## src/rtl/mfcc_match_sched.sv

```systemverilog
// Template-matching scan controller: streams query/template coefficient
// differences into an external squarer, accumulates distances, keeps the minimum.
module mfcc_match_sched #(
   parameter int NUM_TPL  = 4,
   parameter int NUM_COEF = 13,
   parameter int MUL_LAT  = 3,
   parameter int DIST_W   = 38
) (
   input  logic                                        clk,
   input  logic                                        rst,
   input  logic                                        start,
   input  logic [NUM_TPL-1:0]                          tpl_mask,
   input  logic [DIST_W-1:0]                           threshold,
   output logic [$clog2(NUM_COEF)-1:0]                 q_addr,
   input  logic signed [15:0]                          q_data,
   output logic [$clog2(NUM_TPL)+$clog2(NUM_COEF)-1:0] t_addr,
   input  logic signed [15:0]                          t_data,
   output logic signed [16:0]                          mul_a,
   input  logic [33:0]                                 mul_p,
   output logic                                        busy,
   output logic                                        done,
   output logic [$clog2(NUM_TPL+1)-1:0]                match_idx,
   output logic                                        match_valid,
   output logic [DIST_W-1:0]                           min_dist
);

   localparam int TW = $clog2(NUM_TPL);
   localparam int CW = $clog2(NUM_COEF);
   localparam int IW = $clog2(NUM_TPL+1);
   localparam int TD = 2 + MUL_LAT;

   typedef enum logic [2:0] {IDLE, ISSUE, DRAIN, COMPARE, SKIP, DONE} state_t;

   state_t              state;
   logic [TW-1:0]       tpl;
   logic [NUM_TPL-1:0]  mask_r;
   logic [DIST_W-1:0]   thr_r;
   logic [DIST_W-1:0]   best;
   logic [IW-1:0]       best_idx;
   logic [DIST_W-1:0]   acc;
   logic [TD-1:0]       tag;

   logic signed [16:0]  diff;
   logic [DIST_W:0]     acc_sum;
   logic [DIST_W-1:0]   acc_sat;
   logic [DIST_W-1:0]   best_nxt;
   logic [IW-1:0]       idx_nxt;
   logic                mv_nxt;
   logic                last_tpl;
   logic [TW-1:0]       nxt_tpl;

   always_comb begin
      diff     = {q_data[15], q_data} - {t_data[15], t_data};
      acc_sum  = {1'b0, acc} + (DIST_W+1)'(mul_p);
      acc_sat  = acc_sum[DIST_W] ? '1 : acc_sum[DIST_W-1:0];
      best_nxt = best;
      idx_nxt  = best_idx;
      // Strict compare keeps the lower index on ties.
      if (state == COMPARE && acc < best) begin
         best_nxt = acc;
         idx_nxt  = IW'(tpl);
      end
      mv_nxt   = (idx_nxt != IW'(NUM_TPL)) && (best_nxt <= thr_r);
      last_tpl = (tpl == TW'(NUM_TPL-1));
      nxt_tpl  = tpl + 1'b1;
   end

   // Datapath: tag pipeline tracks each issued address through RAM and squarer.
   always_ff @(posedge clk) begin
      if (rst) begin
         tag   <= '0;
         mul_a <= '0;
         acc   <= '0;
      end else begin
         tag   <= {tag[TD-2:0], state == ISSUE};
         mul_a <= tag[0] ? diff : '0;
         if (state == COMPARE)
            acc <= '0;
         else if (tag[TD-1])
            acc <= acc_sat;
      end
   end

   always_ff @(posedge clk) begin
      if (rst) begin
         state       <= IDLE;
         tpl         <= '0;
         mask_r      <= '0;
         thr_r       <= '0;
         best        <= '1;
         best_idx    <= IW'(NUM_TPL);
         q_addr      <= '0;
         t_addr      <= '0;
         busy        <= 1'b0;
         done        <= 1'b0;
         match_idx   <= IW'(NUM_TPL);
         match_valid <= 1'b0;
         min_dist    <= '1;
      end else begin
         done <= 1'b0;
         case (state)
            IDLE: if (start) begin
               mask_r   <= tpl_mask;
               thr_r    <= threshold;
               tpl      <= '0;
               best     <= '1;
               best_idx <= IW'(NUM_TPL);
               q_addr   <= '0;
               t_addr   <= '0;
               busy     <= 1'b1;
               state    <= tpl_mask[0] ? ISSUE : SKIP;
            end
            ISSUE: begin
               if (q_addr == CW'(NUM_COEF-1)) begin
                  state <= DRAIN;
               end else begin
                  q_addr <= q_addr + 1'b1;
                  t_addr <= {tpl, q_addr + 1'b1};
               end
            end
            DRAIN: if (tag == '0) state <= COMPARE;
            COMPARE, SKIP: begin
               best     <= best_nxt;
               best_idx <= idx_nxt;
               if (last_tpl) begin
                  state       <= DONE;
                  busy        <= 1'b0;
                  done        <= 1'b1;
                  min_dist    <= best_nxt;
                  match_valid <= mv_nxt;
                  match_idx   <= mv_nxt ? idx_nxt : IW'(NUM_TPL);
               end else begin
                  tpl    <= nxt_tpl;
                  q_addr <= '0;
                  t_addr <= {nxt_tpl, CW'(0)};
                  state  <= mask_r[nxt_tpl] ? ISSUE : SKIP;
               end
            end
            DONE:    state <= IDLE;
            default: state <= IDLE;
         endcase
      end
   end

endmodule

```

## config.mk

```make
export PLATFORM = asap7
export DESIGN_NAME = mfcc_match_sched
export DESIGN_NICKNAME = d
export VERILOG_FILES = /design/src/rtl/mfcc_match_sched.sv
export SDC_FILE = /design/constraint.sdc
export NUM_CORES = 1
export LEC_CHECK = 0
export BUFFER_PORTS_ARGS = -buffer_cell BUFx2_ASAP7_75t_R
export CORE_ASPECT_RATIO = 0.9
export CORE_UTILIZATION = 48
export CORNER = WC
export DETAILED_ROUTE_END_ITERATION = 10
export PLACE_DENSITY = 0.74
export SLEW_MARGIN = 20
export SYNTH_ARGS = -nofsm -noshare
export SYNTH_HDL_FRONTEND = slang
export SYNTH_SLANG_ARGS = --single-unit
export TNS_END_PERCENT = 30
```

## constraint.sdc

```tcl
# times in ps, capacitances in fF
create_clock -name clk -period 805 [get_ports clk]
set_input_delay 40.25 -clock clk [delete_from_list [all_inputs] [get_ports clk]]
set_output_delay 40.25 -clock clk [all_outputs]
set_load 5 [all_outputs]
```

* Word level (Yosys, flattened, before mapping)
Index checks and enable logic that the tools add are counted.
** Storage, ports and cells
- Register bits after elaboration :: 202
- Output and inout bits :: 71
** Cells by class
- Add/sub/neg operators :: 4
- $lt $le $gt $ge :: 3
- Equality and inequality tests :: 13
- Muxes and demuxes :: 32
- Bitwise gates (word level) :: 2
- Reduce and logical (&&, ||, !) cells :: 17
** Operators with widths (number)
- 2-to-1 mux 38 bit :: 3
- one-hot mux 38 bit (2 select lines) :: 1
- adder 38 x 34 -> 39 bit :: 1
- <= comparator 38 bit :: 1
- less-than comparator 38 bit :: 1
- 2-to-1 mux 3 bit :: 9
- 2-to-1 mux 6 bit :: 3
- one-hot mux 6 bit (3 select lines) :: 1
- subtractor 16 x 16 -> 17 bit :: 1
- 2-to-1 mux 4 bit :: 3
- one-hot mux 3 bit (4 select lines) :: 1
- one-hot mux 4 bit (3 select lines) :: 1
- inequality test 2 bit (second input constant) :: 5
- AND reduction 3 bit :: 3
- OR reduction 2 bit :: 4
- equality test 3 x 2 -> 1 bit (second input constant) :: 2
- one-hot mux 3 bit (2 select lines) :: 1
- AND reduction 2 bit :: 3
- zero test 5 bit :: 1
- adder 4 x 1 -> 4 bit (second input constant) :: 1
- equality test 4 bit (second input constant) :: 1
- 2-to-1 mux 1 bit :: 4
- 2-to-1 mux 2 bit :: 2
- one-hot mux 2 bit (2 select lines) :: 1
- other kinds (15) :: 17

* Longest topological paths before layout
Gate-level depths: netlist of the first run.
- Word-level depth :: 6
- Depth in mapped cells :: 20

* Worst setup path before layout of the first run
OpenSTA, ideal clock, no wires.
- Kind :: register to register
- From :: register acc[0]
- To :: register acc[31]
- Library setup time :: 28.3 ps
- Data arrival time :: 858.0 ps
- Required time :: 776.7 ps
- Slack :: -81.3 ps
- Stages on the path, launching flop included :: 19
- Buffers on the path :: 3
- Period minus slack after synthesis :: 886.3 ps
- Cells stage by stage :: DFFHQNx1 INVx1 NAND2x1 FAx1 MAJx2 MAJx2 AO21x1 AO21x1 AO32x1 AO21x1 AND3x1 OA31x2 AOI211x1 OA21x2 BUFx2 BUFx2 BUFx2 AOI21x1 OA21x2
** On the way
- Longest elaborated chain between the ends :: 2
** Ends and longest elaborated chain
- from (decl) :: line 40 : logic [DIST_W-1:0] acc;
- from (signal assigned) :: line 80 : acc <= acc_sat;
- adder 38 x 34 -> 39 bit :: line 54 : acc_sum = {1'b0, acc} + (DIST_W+1)'(mul_p);
- 2-to-1 mux 38 bit :: line 55 : acc_sat = acc_sum[DIST_W] ? '1 : acc_sum[DIST_W-1:0];
No other way between the ends.
A chain may end at the register's enable or synchronous reset.

* Worst setup path in the final report of the first run
- From :: register acc[37]
- To :: register match_idx[0]
** On the way
- Longest elaborated chain between the ends :: 6
- Elaborated cells between the ends (all ways) :: 8
- Those cells by class :: order compare (2); eq/ne (1); mux (3); reduce/logical (2)
** Ends and longest elaborated chain
- less-than comparator 38 bit :: line 59 : if (state == COMPARE && acc < best) begin
- logical AND 1 bit :: line 59
- 2-to-1 mux 38 bit or 2-to-1 mux 3 bit (tied branches) :: line 59
- <= comparator 38 bit or inequality test 3 bit (tied branches) :: line 63 : mv_nxt = (idx_nxt != IW'(NUM_TPL)) && (best_nxt <= thr_r);
- logical AND 1 bit :: line 63
- 2-to-1 mux 3 bit (*) :: line 131 : match_idx <= mv_nxt ? idx_nxt : IW'(NUM_TPL);
- to (signal assigned) :: line 96 : match_idx <= IW'(NUM_TPL);
- to (signal assigned) :: line 131
- to (decl) :: line 22 : output logic [$clog2(NUM_TPL+1)-1:0] match_idx,
Every way passes the cells marked *; elsewhere a longest branch is shown, timed or not.

==> results of run 1 <==
==> per-layer routing <==
metal | wire length, µm | track usage (%)
M2 | 1843 | 26.96
M5 | 193 | 2.875
M4 | 602 | 3.792
M3 | 2502 | 25.04
M7 | 0 | 0
M6 | 0 | 0
==> metrics by stage <==
stage / util (%) / setup slack [ps]
3_5_place_dp: 55.38 / -84.84
6_report: 58.77 / -47.03
5_1_grt: 58.77 / -59.78
2_1_floorplan: - / -37.37
3_3_place_gp: 55.38 / -69.46
4_1_cts: 58.51 / -44.83
==> power groups by stage <==
stage / clock [mW] / combinational [mW] / sequential (mW)
5_1_grt: 0.246 / 0.115 / 0.251
2_1_floorplan: 0 / 0.0902 / 0.256
3_5_place_dp: 0 / 0.105 / 0.258
3_3_place_gp: 0 / 0.104 / 0.257
4_1_cts: 0.239 / 0.109 / 0.250
6_report: 0.238 / 0.110 / 0.250
==> cell usage after synthesis (2+ instances only) <==
library cell,n,area [µm²]
DFFHQNx1,198,57.74
OA221x2,2,0.4666
AND4x1,16,1.633
AO211x2,2,0.4666
NOR3x1,7,1.123
BUFx2,122,8.894
OAI21x1,18,2.100
AO22x1,17,2.231
OA211x2,101,11.78
NAND2x1,91,7.961
NAND3x1,5,0.8019
OR2x2,94,8.223
AO31x2,3,0.6998
FAx1,8,1.633
AND2x2,123,10.76
INVx1,231,10.10
OR5x1,5,0.5832
AO32x1,8,0.9331
BUFx3,16,1.400
XNOR2x1,5,0.8748
AOI211x1,8,1.400
XNOR2x2,80,12.83
MAJx2,54,7.086
AOI21x1,42,4.899
AO21x1,93,8.136
OA222x2,2,0.3499
AOI22x1,18,2.624
BUFx4f,3,0.3499
OR3x1,76,6.648
OA21x2,64,6.532
XOR2x2,25,4.010
NOR2x1,36,3.149
BUFx6f,4,0.5832
AND3x1,55,4.811
AND5x1,3,0.3499
AO221x1,27,3.937
OA31x2,5,1.094
OA22x2,2,0.2916
OR4x1,16,1.633
==> critical path, delay by kind of cell, from the launching register on <==
kind / cells / cell delay, ps
buf+inv: 1 / 41
flops: 1 / 89
compound gates: 8 / 401
xor+xnor: 1 / 38
simple gates: 5 / 267
==> what timing repair did <==
action                                  4_1_cts  5_1_grt
endpoints found under the hold margin        21        5
endpoints found under the setup margin       41       43
hold buffers                                 35        5
cloned                                        5        1
gates resized for setup                      10       11
setup buffers                                25        3
pin swaps                                    51       27
==> worst max path at each step <==
stage	end	slack [ps]
3_5_place_dp	mul_a[15]	-85
6_report	match_idx[0]	-47
5_1_grt	match_idx[0]	-60
4_1_cts	match_idx[0]	-45
3_3_place_gp	mul_a[15]	-69
2_1_floorplan	match_idx[0]	-37
==> sequential cells by signal (all words and copies together), names as in the netlist, 3 cells and up <==
name	cells
q_addr	3
state	3
mask_r	4
thr_r	38
mul_a	17
best	38
best_idx	3
match_idx	3
min_dist	38
t_addr	3
acc	38
tag	5
==> logic make-up (layout without fill, tap and decap cells) <==
family | Yosys count | in the layout | share of synthesized area [%]
xor+xnor | 110 | 110 | 8.754
simple gates | 530 | 530 | 23.76
compound gates | 417 | 419 | 24.07
buf+inv | 377 | 781 | 10.57
flops | 198 | 198 | 28.53
fa+ha+maj | 62 | 62 | 4.309
==> layout make-up <==
| type | instances | area, µm² |
|---|---|---|
| fillers | 2116 | 170.7 |
| clock buffers | 22 | 6.430 |
| flip-flops and latches | 198 | 57.74 |
| multi-input cells | 1121 | 123.8 |
| well taps | 142 | 4.141 |
| repair buffers | 517 | 39.54 |
| inverters | 232 | 10.35 |
| clock inverters | 10 | 1.385 |
==> metrics.cfg, run 1 <==
[synthesis]
synth_cell_types = 48
syn_inst = 1694
synth_area_um2 = 202.4
synthFlopType = DFFHQNx1
synth_nets = 1813
avgSynthCellArea_um2 = 0.1195
seq_area_frac_synth_pct = 28.53
ys_seq_elements = 198
async_flop_share_pct = 0
yosys_warnings = 1

[die]
rows = 71
dieArea_um2 = 507.8
die_y_um = 21.48
core_um2 = 414.1
ioPinCount = 182
dieWidth_um = 23.64
start_util_pct = 48.87

[routing]
drtIter0Drc = 396
drc = 0
routedWlPerCell_um = 2.293
viasPerCell = 7.403
vias = 16600
final_antenna_net_count = 0
wirelength_um = 5141
dr.pass1.iters = 4

[worst_hold_path]
hp-start = rst
holdPathStages = 2
worstHoldEndpoint = t_addr[3]
holdCritPathClass = in -> reg

[worst_setup_path]
r2r-start = acc[37]
cp_max_fo = 6
cpMostUsedCell = OA211x2
crit_start = acc[37]
required_ps = 912
ff2ff_path_depth = 15
endpoint_kind = flip-flop
max_stage_delay_ps = 89
cp_slowest_cell = DFFHQNx1
reg2reg_slack_ps = -47
start_kind = flip-flop
reg2reg_to = match_idx[0]
crit_chain = XNOR2x1, OA211x2, OA211x2, NAND3x1, NOR3x1, BUFx3, OA21x2, OA211x2, OR4x1, OR3x1, OR4x1, AO21x1, OA211x2, OA21x2, AO32x1
worst-endpoint-arrival_ps = 959
crit_type = reg -> reg

[timing]
finalCriticalPeriod_ps = 852.0
worstMarginPinSlew_ps = 255.9
max_freq_mhz = 1174
post-route-period-util_pct = 105.8
hold_viol = 2
rsz0062_at_grt = true
holdWs_ps = -2.223
drv_slew = 0
tns_ps = -927.0
layout_setup_ws_ps = -47.03
setup_viol = 41
relSlewSlack_pct = 20.03
fin_skew_ps = 10.38

[cells_and_area]
fin_cells = 2242
final_common_cell = BUFx2
drive_gt1_share_pct = 53.43
antenna_cells = 0
fin_nets = 2206
syn_to_final_growth_pct = 20.27
final_area_um2 = 243.4
layout_common_cells = 465 x BUFx2, 227 x INVx1, 198 x DFFHQNx1, 122 x AND2x2, 101 x OA211x2

[placement]
routabilityCongestion = 0.6049
io_buffers = 181
dp_cells = 2136
dpl.hpwl_um = 3927
place_area_um2 = 229.3

[power_and_ir_drop]
swShare_pct = 26.16
p_total_mw = 0.5985
p_comb_share_pct = 18.3
peakVddDrop_v = 0.001816
p_sw_mw = 0.1566
power_density_mw_per_mm2 = 2459
internal_power_mw = 0.4383
seq_power_share_pct = 41.8
power.share.clock_pct = 39.8
p_leak_nw = 3609

[cts]
cts_max_path_buffers = 2
htreeDepth = 4
path_clk_slew_ps = 23
clockRootBuffer = BUFx8
cts_tree = built
cts-buffers-inserted = 17
cts_sinks = 198
clk_latency_ps = 118

[run_status]
outcome = complete, but fails checks
failed_checks = negative hold slack, negative setup slack

[global_routing]
grt_start_max_net_pins = 40
grt_overflow = 0
grt_pass1_vias = 15420
grt_pass1_wl_um = 7838
grt_usage_pct = 12.09

[job]
maxCapViolCount = 0

Power figures use the tool's default switching activity.
==> run 2: changes to the inputs <==
- MAX_ROUTING_LAYER: unset -> M5
==> metrics.cfg, run 2 (synthesized netlist as in run 1, its figures left out) <==
[routing]
vias = 16600  ; +0.030%
dr_wl_m4_um = 599  ; -0.50%
dr.pass1.iters = 5  ; +1
drc = 0  ; unchanged
routedWlPerCell_um = 2.313  ; +0.88%
viasPerCell = 7.452  ; +0.66%
wirelength_um = 5154  ; +0.25%
m3WireLength_um = 2547  ; +1.8%
wl_m2_um = 1848  ; +0.27%
final_antenna_net_count = 0  ; unchanged
drtIter0Drc = 343  ; -13%

[timing]
relSlewSlack_pct = 22.66  ; +2.6 points
drv_slew = 0  ; unchanged
worstMarginPinSlew_ps = 247.5  ; -8.403 ps
finalCriticalPeriod_ps = 867.0  ; +14.98 ps
layout_setup_ws_ps = -62.01  ; -14.98 ps
hold_viol = 0  ; -2
post-route-period-util_pct = 107.7  ; +1.9 points
tns_ps = -1004  ; -77.31 ps
rsz0062_at_grt = true
fin_skew_ps = 10.27  ; -0.1093 ps
setup_viol = 40  ; -2.4%
max_freq_mhz = 1153  ; -1.7%

[placement]
dp_cells = 2136  ; unchanged
dpl.hpwl_um = 3928  ; about the same
io_buffers = 181  ; unchanged
routabilityCongestion = 0.6584  ; +8.8%

[run_status]
failed_checks = negative setup slack
outcome = complete, but fails checks

[power_and_ir_drop]
peakVddDrop_v = 0.001755  ; -3.4%
p_leak_nw = 3575  ; -0.93%
power_density_mw_per_mm2 = 2442  ; -0.70%
seq_power_share_pct = 42.5  ; +0.7 points
internal_power_mw = 0.4367  ; -0.38%
p_comb_share_pct = 18.6  ; +0.3 points
swShare_pct = 25.38  ; -0.78 points
power.share.clock_pct = 38.9  ; -0.9 points
p_sw_mw = 0.1498  ; -4.3%

[cells_and_area]
fin_cells = 2228  ; -0.62%
drive_gt1_share_pct = 53.02  ; -0.41 points
fin_nets = 2196  ; -0.45%
n_fill_cell = 2148  ; +1.5%
seqCellArea_um2 = 57.74  ; unchanged
syn_to_final_growth_pct = 19.40
layout_common_cells = 456 x BUFx2, 228 x INVx1, 198 x DFFHQNx1, 122 x AND2x2, 101 x OA211x2
multi_input_area_um2 = 123.6  ; -0.13%
final_common_cell = BUFx2
antenna_cells = 0  ; unchanged

[worst_setup_path]
start_kind = flip-flop
crit_type = reg -> reg
endpoint_kind = flip-flop
cp_max_fo = 6  ; unchanged
required_ps = 909  ; -3 ps
worst-endpoint-arrival_ps = 971  ; +12 ps

[cts]
path_clk_slew_ps = 21  ; -2 ps
clockRootBuffer = BUFx8
cts_sinks = 198  ; unchanged
clk_latency_ps = 117  ; about the same
htreeDepth = 4  ; unchanged
cts-buffers-inserted = 17  ; unchanged
cts_tree = built
cts_max_path_buffers = 2  ; unchanged

[die]
dieWidth_um = 23.64  ; unchanged
ioPinCount = 182  ; unchanged
core_um2 = 414.1  ; unchanged
start_util_pct = 48.87  ; unchanged
dieArea_um2 = 507.8  ; unchanged
die_y_um = 21.48  ; unchanged
rows = 71  ; unchanged

[global_routing]
grt_pass1_vias = 15260  ; -1.0%
grt_usage_pct = 15.68  ; +3.6 points
grt_overflow = 0  ; unchanged
grt_pass1_wl_um = 7807  ; -0.40%
grt_start_max_net_pins = 42  ; +5.0%

[worst_hold_path]
holdCritPathClass = in -> reg

[job]
maxCapViolCount = 0  ; unchanged

[run 2: cell count changes in the layout (fill, tap and decap cells not counted), moves of 2 or more]
cell / change
INVx6: -2
BUFx6f: -2
BUFx4f: +7
CKINVDCx5p33: -2
BUFx3: -3
BUFx2: -9
INVx3: -3
[run 2: critical path, cell delays in order, from the launching register on]
cell	delay (ps)
DFFHQNx1	89
XNOR2x1	38
OA211x2	58
OA211x2	67
NAND3x1	35
NOR3x1	51
BUFx3	44
OA21x2	40
BUFx4f	40
OA21x2	39
OA21x2	36
OR4x1	59
OR4x1	71
AO21x1	38
OA211x2	52
OA21x2	46
AO32x1	47
[run 2: what timing repair did]
action                                  in CTS  in global routing
hold endpoints to repair                    20                  1
setup buffers                               20                  2
hold buffers                                33                  1
gates cloned                                 5                  1
endpoints found under the setup margin      41                 42
gates resized for setup                      8                  6
pin swaps                                   50                 14
[run 2: final timing paths]
check / start / end / slack [ps] / depth (start not counted)
worst max-delay path: best[36] / match_idx[1] / -62 / 16
worst min-delay path: q_data[15] / mul_a[15] / 4 / 4
worst max register to register: best[36] / match_idx[1] / -62 / 16
worst min register to register: tag[3] / tag[4] / 80 / 1
[run 2: power groups by stage]
stage,clock (mW),sequential [mW],combinational [mW]
floorplan,0,0.256,0.0902
global placement,0,0.257,0.104
detailed placement,0,0.258,0.105
CTS,0.231,0.251,0.109
global route,0.238,0.251,0.114
finish,0.230,0.251,0.110
[run 2: routing by layer]
metal / share of wire (%) / vias up / track usage (%)
M1: - / 6409 / -
M5: 3.1 / 0 / 2.262
M7: 0 / - / -
M6: 0 / 0 / -
M3: 49 / 1092 / 25.51
M4: 12 / 154 / 3.784
M2: 36 / 8948 / 26.75
[run 2: cell type report]
| type | instances | area share [%] |
|---|---|---|
| Timing Repair Buffer | 507 | 16.04 |
| Tap cell | 142 | 1.714 |
| Inverter | 232 | 4.279 |
| Clock inverter | 4 | 0.1629 |
| Clock buffer | 24 | 2.740 |
| Sequential cell | 198 | 23.90 |
| Multi-Input combinational cell | 1121 | 51.17 |
[run 2: stage by stage]
step                      worst slack, ps  instance area (µm²)  utilization, %  hold slack [ps]  total power [mW]
after detailed placement           -82.20                229.3           55.38            80.34            0.3630
after global placement             -70.04                229.3           55.38            79.33            0.3619
after global routing               -70.27                241.6           58.35           0.2671            0.6028
after CTS                          -50.92                240.9           58.18          0.07559            0.5904
after floorplan                    -37.37                203.0               -            66.44            0.3460
final                              -62.01                241.6           58.35            3.570            0.5900
==> run 3: changes to the inputs <==
- BUFFER_PORTS_ARGS: -buffer_cell BUFx2_ASAP7_75t_R -> unset
- DONT_BUFFER_PORTS: unset -> 1
- PLACE_DENSITY: 0.74 -> 0.7
- SKIP_LAST_GASP: unset -> 1
==> metrics.cfg, run 3 (synthesized netlist as in run 1, its figures left out) <==
[cts]
clockRootBuffer = BUFx8
clk_latency_ps = 119  ; about the same
cts_max_path_buffers = 2  ; unchanged
htreeDepth = 4  ; unchanged
cts_sinks = 198  ; unchanged
cts-buffers-inserted = 17  ; unchanged
cts_tree = built
path_clk_slew_ps = 23  ; +2 ps

[timing]
hold_viol = 0  ; unchanged
finalCriticalPeriod_ps = 849.4  ; -17.62 ps
worstMarginPinSlew_ps = 244.3  ; -3.196 ps
fin_skew_ps = 10.06  ; -0.2125 ps
setup_viol = 35  ; -13%
max_freq_mhz = 1177  ; +2.1%
layout_setup_ws_ps = -44.39  ; +17.62 ps
post-route-period-util_pct = 105.5  ; -2.2 points
drv_slew = 0  ; unchanged
relSlewSlack_pct = 23.66  ; +1.0 points
rsz0062_at_grt = true

[placement]
dp_slack_ps = -53.45  ; +28.75 ps
routabilityCongestion = 0.6813  ; +3.5%
dpl.hpwl_um = 3916  ; -0.31%
io_buffers = 0  ; -100%

[job]
maxCapViolCount = 0  ; unchanged

[cells_and_area]
n_fill_cell = 2127  ; -0.98%
seqCellArea_um2 = 57.74  ; unchanged
drive_gt1_share_pct = 50.86  ; -2.2 points
fin_nets = 2090  ; -4.8%
layout_common_cells = 354 x BUFx2, 227 x INVx1, 198 x DFFHQNx1, 122 x AND2x2, 101 x OA211x2
final_util_pct = 56.98  ; -1.4 points
syn_to_final_growth_pct = 16.59
final_common_cell = BUFx2
multi_input_area_um2 = 123.7  ; about the same
antenna_cells = 0  ; unchanged

[routing]
wirelength_um = 5175  ; +0.41%
final_antenna_net_count = 0  ; unchanged
drtIter0Drc = 368  ; +7.3%
vias = 16180  ; -2.6%
dr.pass1.iters = 4  ; -1
drc = 0  ; unchanged
routedWlPerCell_um = 2.434  ; +5.2%
viasPerCell = 7.608  ; +2.1%

[power_and_ir_drop]
internal_power_mw = 0.4449  ; +1.9%
seq_power_share_pct = 41.3  ; -1.2 points
p_comb_share_pct = 17.3  ; -1.3 points
swShare_pct = 25.98  ; +0.59 points
p_sw_mw = 0.1573  ; +5.0%
p_leak_nw = 3436  ; -3.9%
power_density_mw_per_mm2 = 2567  ; +5.1%
power.share.clock_pct = 41.3  ; +2.4 points
peakVddDrop_v = 0.002399  ; +37%

[die]
dieArea_um2 = 507.8  ; unchanged
ioPinCount = 182  ; unchanged
core_um2 = 414.1  ; unchanged
rows = 71  ; unchanged
dieWidth_um = 23.64  ; unchanged
die_y_um = 21.48  ; unchanged
start_util_pct = 48.87  ; unchanged

[global_routing]
grt_pass1_wl_um = 7769  ; -0.49%
grt_overflow = 0  ; unchanged
grt_start_max_net_pins = 76  ; +81%
grt_usage_pct = 15.73  ; +0.047 points
grt_pass1_vias = 14810  ; -3.0%

[worst_setup_path]
crit_type = reg -> reg
max_stage_delay_ps = 92  ; +3 ps
cp_max_fo = 7  ; +1
endpoint_kind = flip-flop
worst-endpoint-arrival_ps = 958  ; -13 ps
required_ps = 913  ; +5 ps
critPathBufInv = 2  ; unchanged
cp_top_family = compound AO/OA/AOI/OAI gates
crit_chain = XNOR2x1, OA211x2, OA211x2, NAND3x1, NOR3x1, BUFx3, OA21x2, BUFx6f, OR3x1, AO21x1, AO22x2, OR4x1, OR3x1, OA211x2, OA21x2, AO32x1
start_kind = flip-flop
cp_slowest_cell = DFFHQNx1
cpMostUsedCell = OA211x2

[run_status]
failed_checks = negative setup slack
outcome = complete, but fails checks

[worst_hold_path]
holdCritPathClass = in -> reg

-- run 3: cell types whose count changed in the layout (fill, tap and decap cells not counted), moves of 2 or more --
cell / change
BUFx4f: -4
CKINVDCx5p33: +2
BUFx2: -102
CKINVDCx6p67: +3
BUFx12f: +2
BUFx6f: -6
-- run 3: tightest hold or removal path, cell delays in order --
cell     delay, ps
INVx1           15
XNOR2x2         38
AOI21x1         12
OA21x2          35
-- run 3: power groups by stage --
stage | clock network, mW | registers (mW) | logic (mW)
after floorplan | 0 | 0.256 | 0.0902
after global placement | 0 | 0.258 | 0.0899
after detailed placement | 0 | 0.258 | 0.0908
after CTS | 0.251 | 0.250 | 0.103
after global routing | 0.259 | 0.251 | 0.109
final | 0.250 | 0.250 | 0.105
-- run 3: final timing paths --
kind / startpoint / end / slack (ps) / depth (start not counted)
worst min register to register: tag[3] / tag[4] / 80 / 1
worst min-delay path: mul_p[17] / acc[17] / 3 / 4
worst max-delay path: acc[37] / match_idx[0] / -44 / 16
worst max register to register: acc[37] / match_idx[0] / -44 / 16
-- run 3: metal layers --
metal,vias up,track usage [%],wire length (µm)
M5,0,3.122,199
M7,-,-,0
M6,0,-,0
M2,8754,26.30,1873
M1,6198,-,-
M4,211,3.868,537
M3,1012,25.35,2564
-- run 3: area by class of cell --
class / instances / area share, %
Clock buffer: 22 / 2.843
Clock inverter: 10 / 0.9270
Inverter: 232 / 4.388
Multi-Input combinational cell: 1120 / 52.42
Sequential cell: 198 / 24.47
Tap cell: 142 / 1.755
Timing Repair Buffer: 402 / 13.19
-- run 3: per-stage QoR --
stage | cell area [µm²] | setup TNS [ps] | hold WS (ps) | total power, mW | cells
floorplan | 203.0 | -483.3 | 66.44 | 0.3460 | 1694
global placement | 214.6 | -254.4 | 40.57 | 0.3475 | 1939
CTS | 233.6 | -243.6 | 0.1469 | 0.6049 | 2103
global route | 235.9 | -1281 | 0.002109 | 0.6188 | 2126
detailed placement | 214.6 | -342.8 | 40.04 | 0.3484 | 1939
finish | 235.9 | -500.2 | 2.805 | 0.6056 | 2126
-- run 3: timing repair --
action / CTS / global route
setup buffers: 9 / 11
endpoints found under the hold margin: 157 / 12
pin swaps: 14 / 32
cloned: 2 / 1
setup endpoints to repair: 8 / 42
hold buffers: 121 / 11
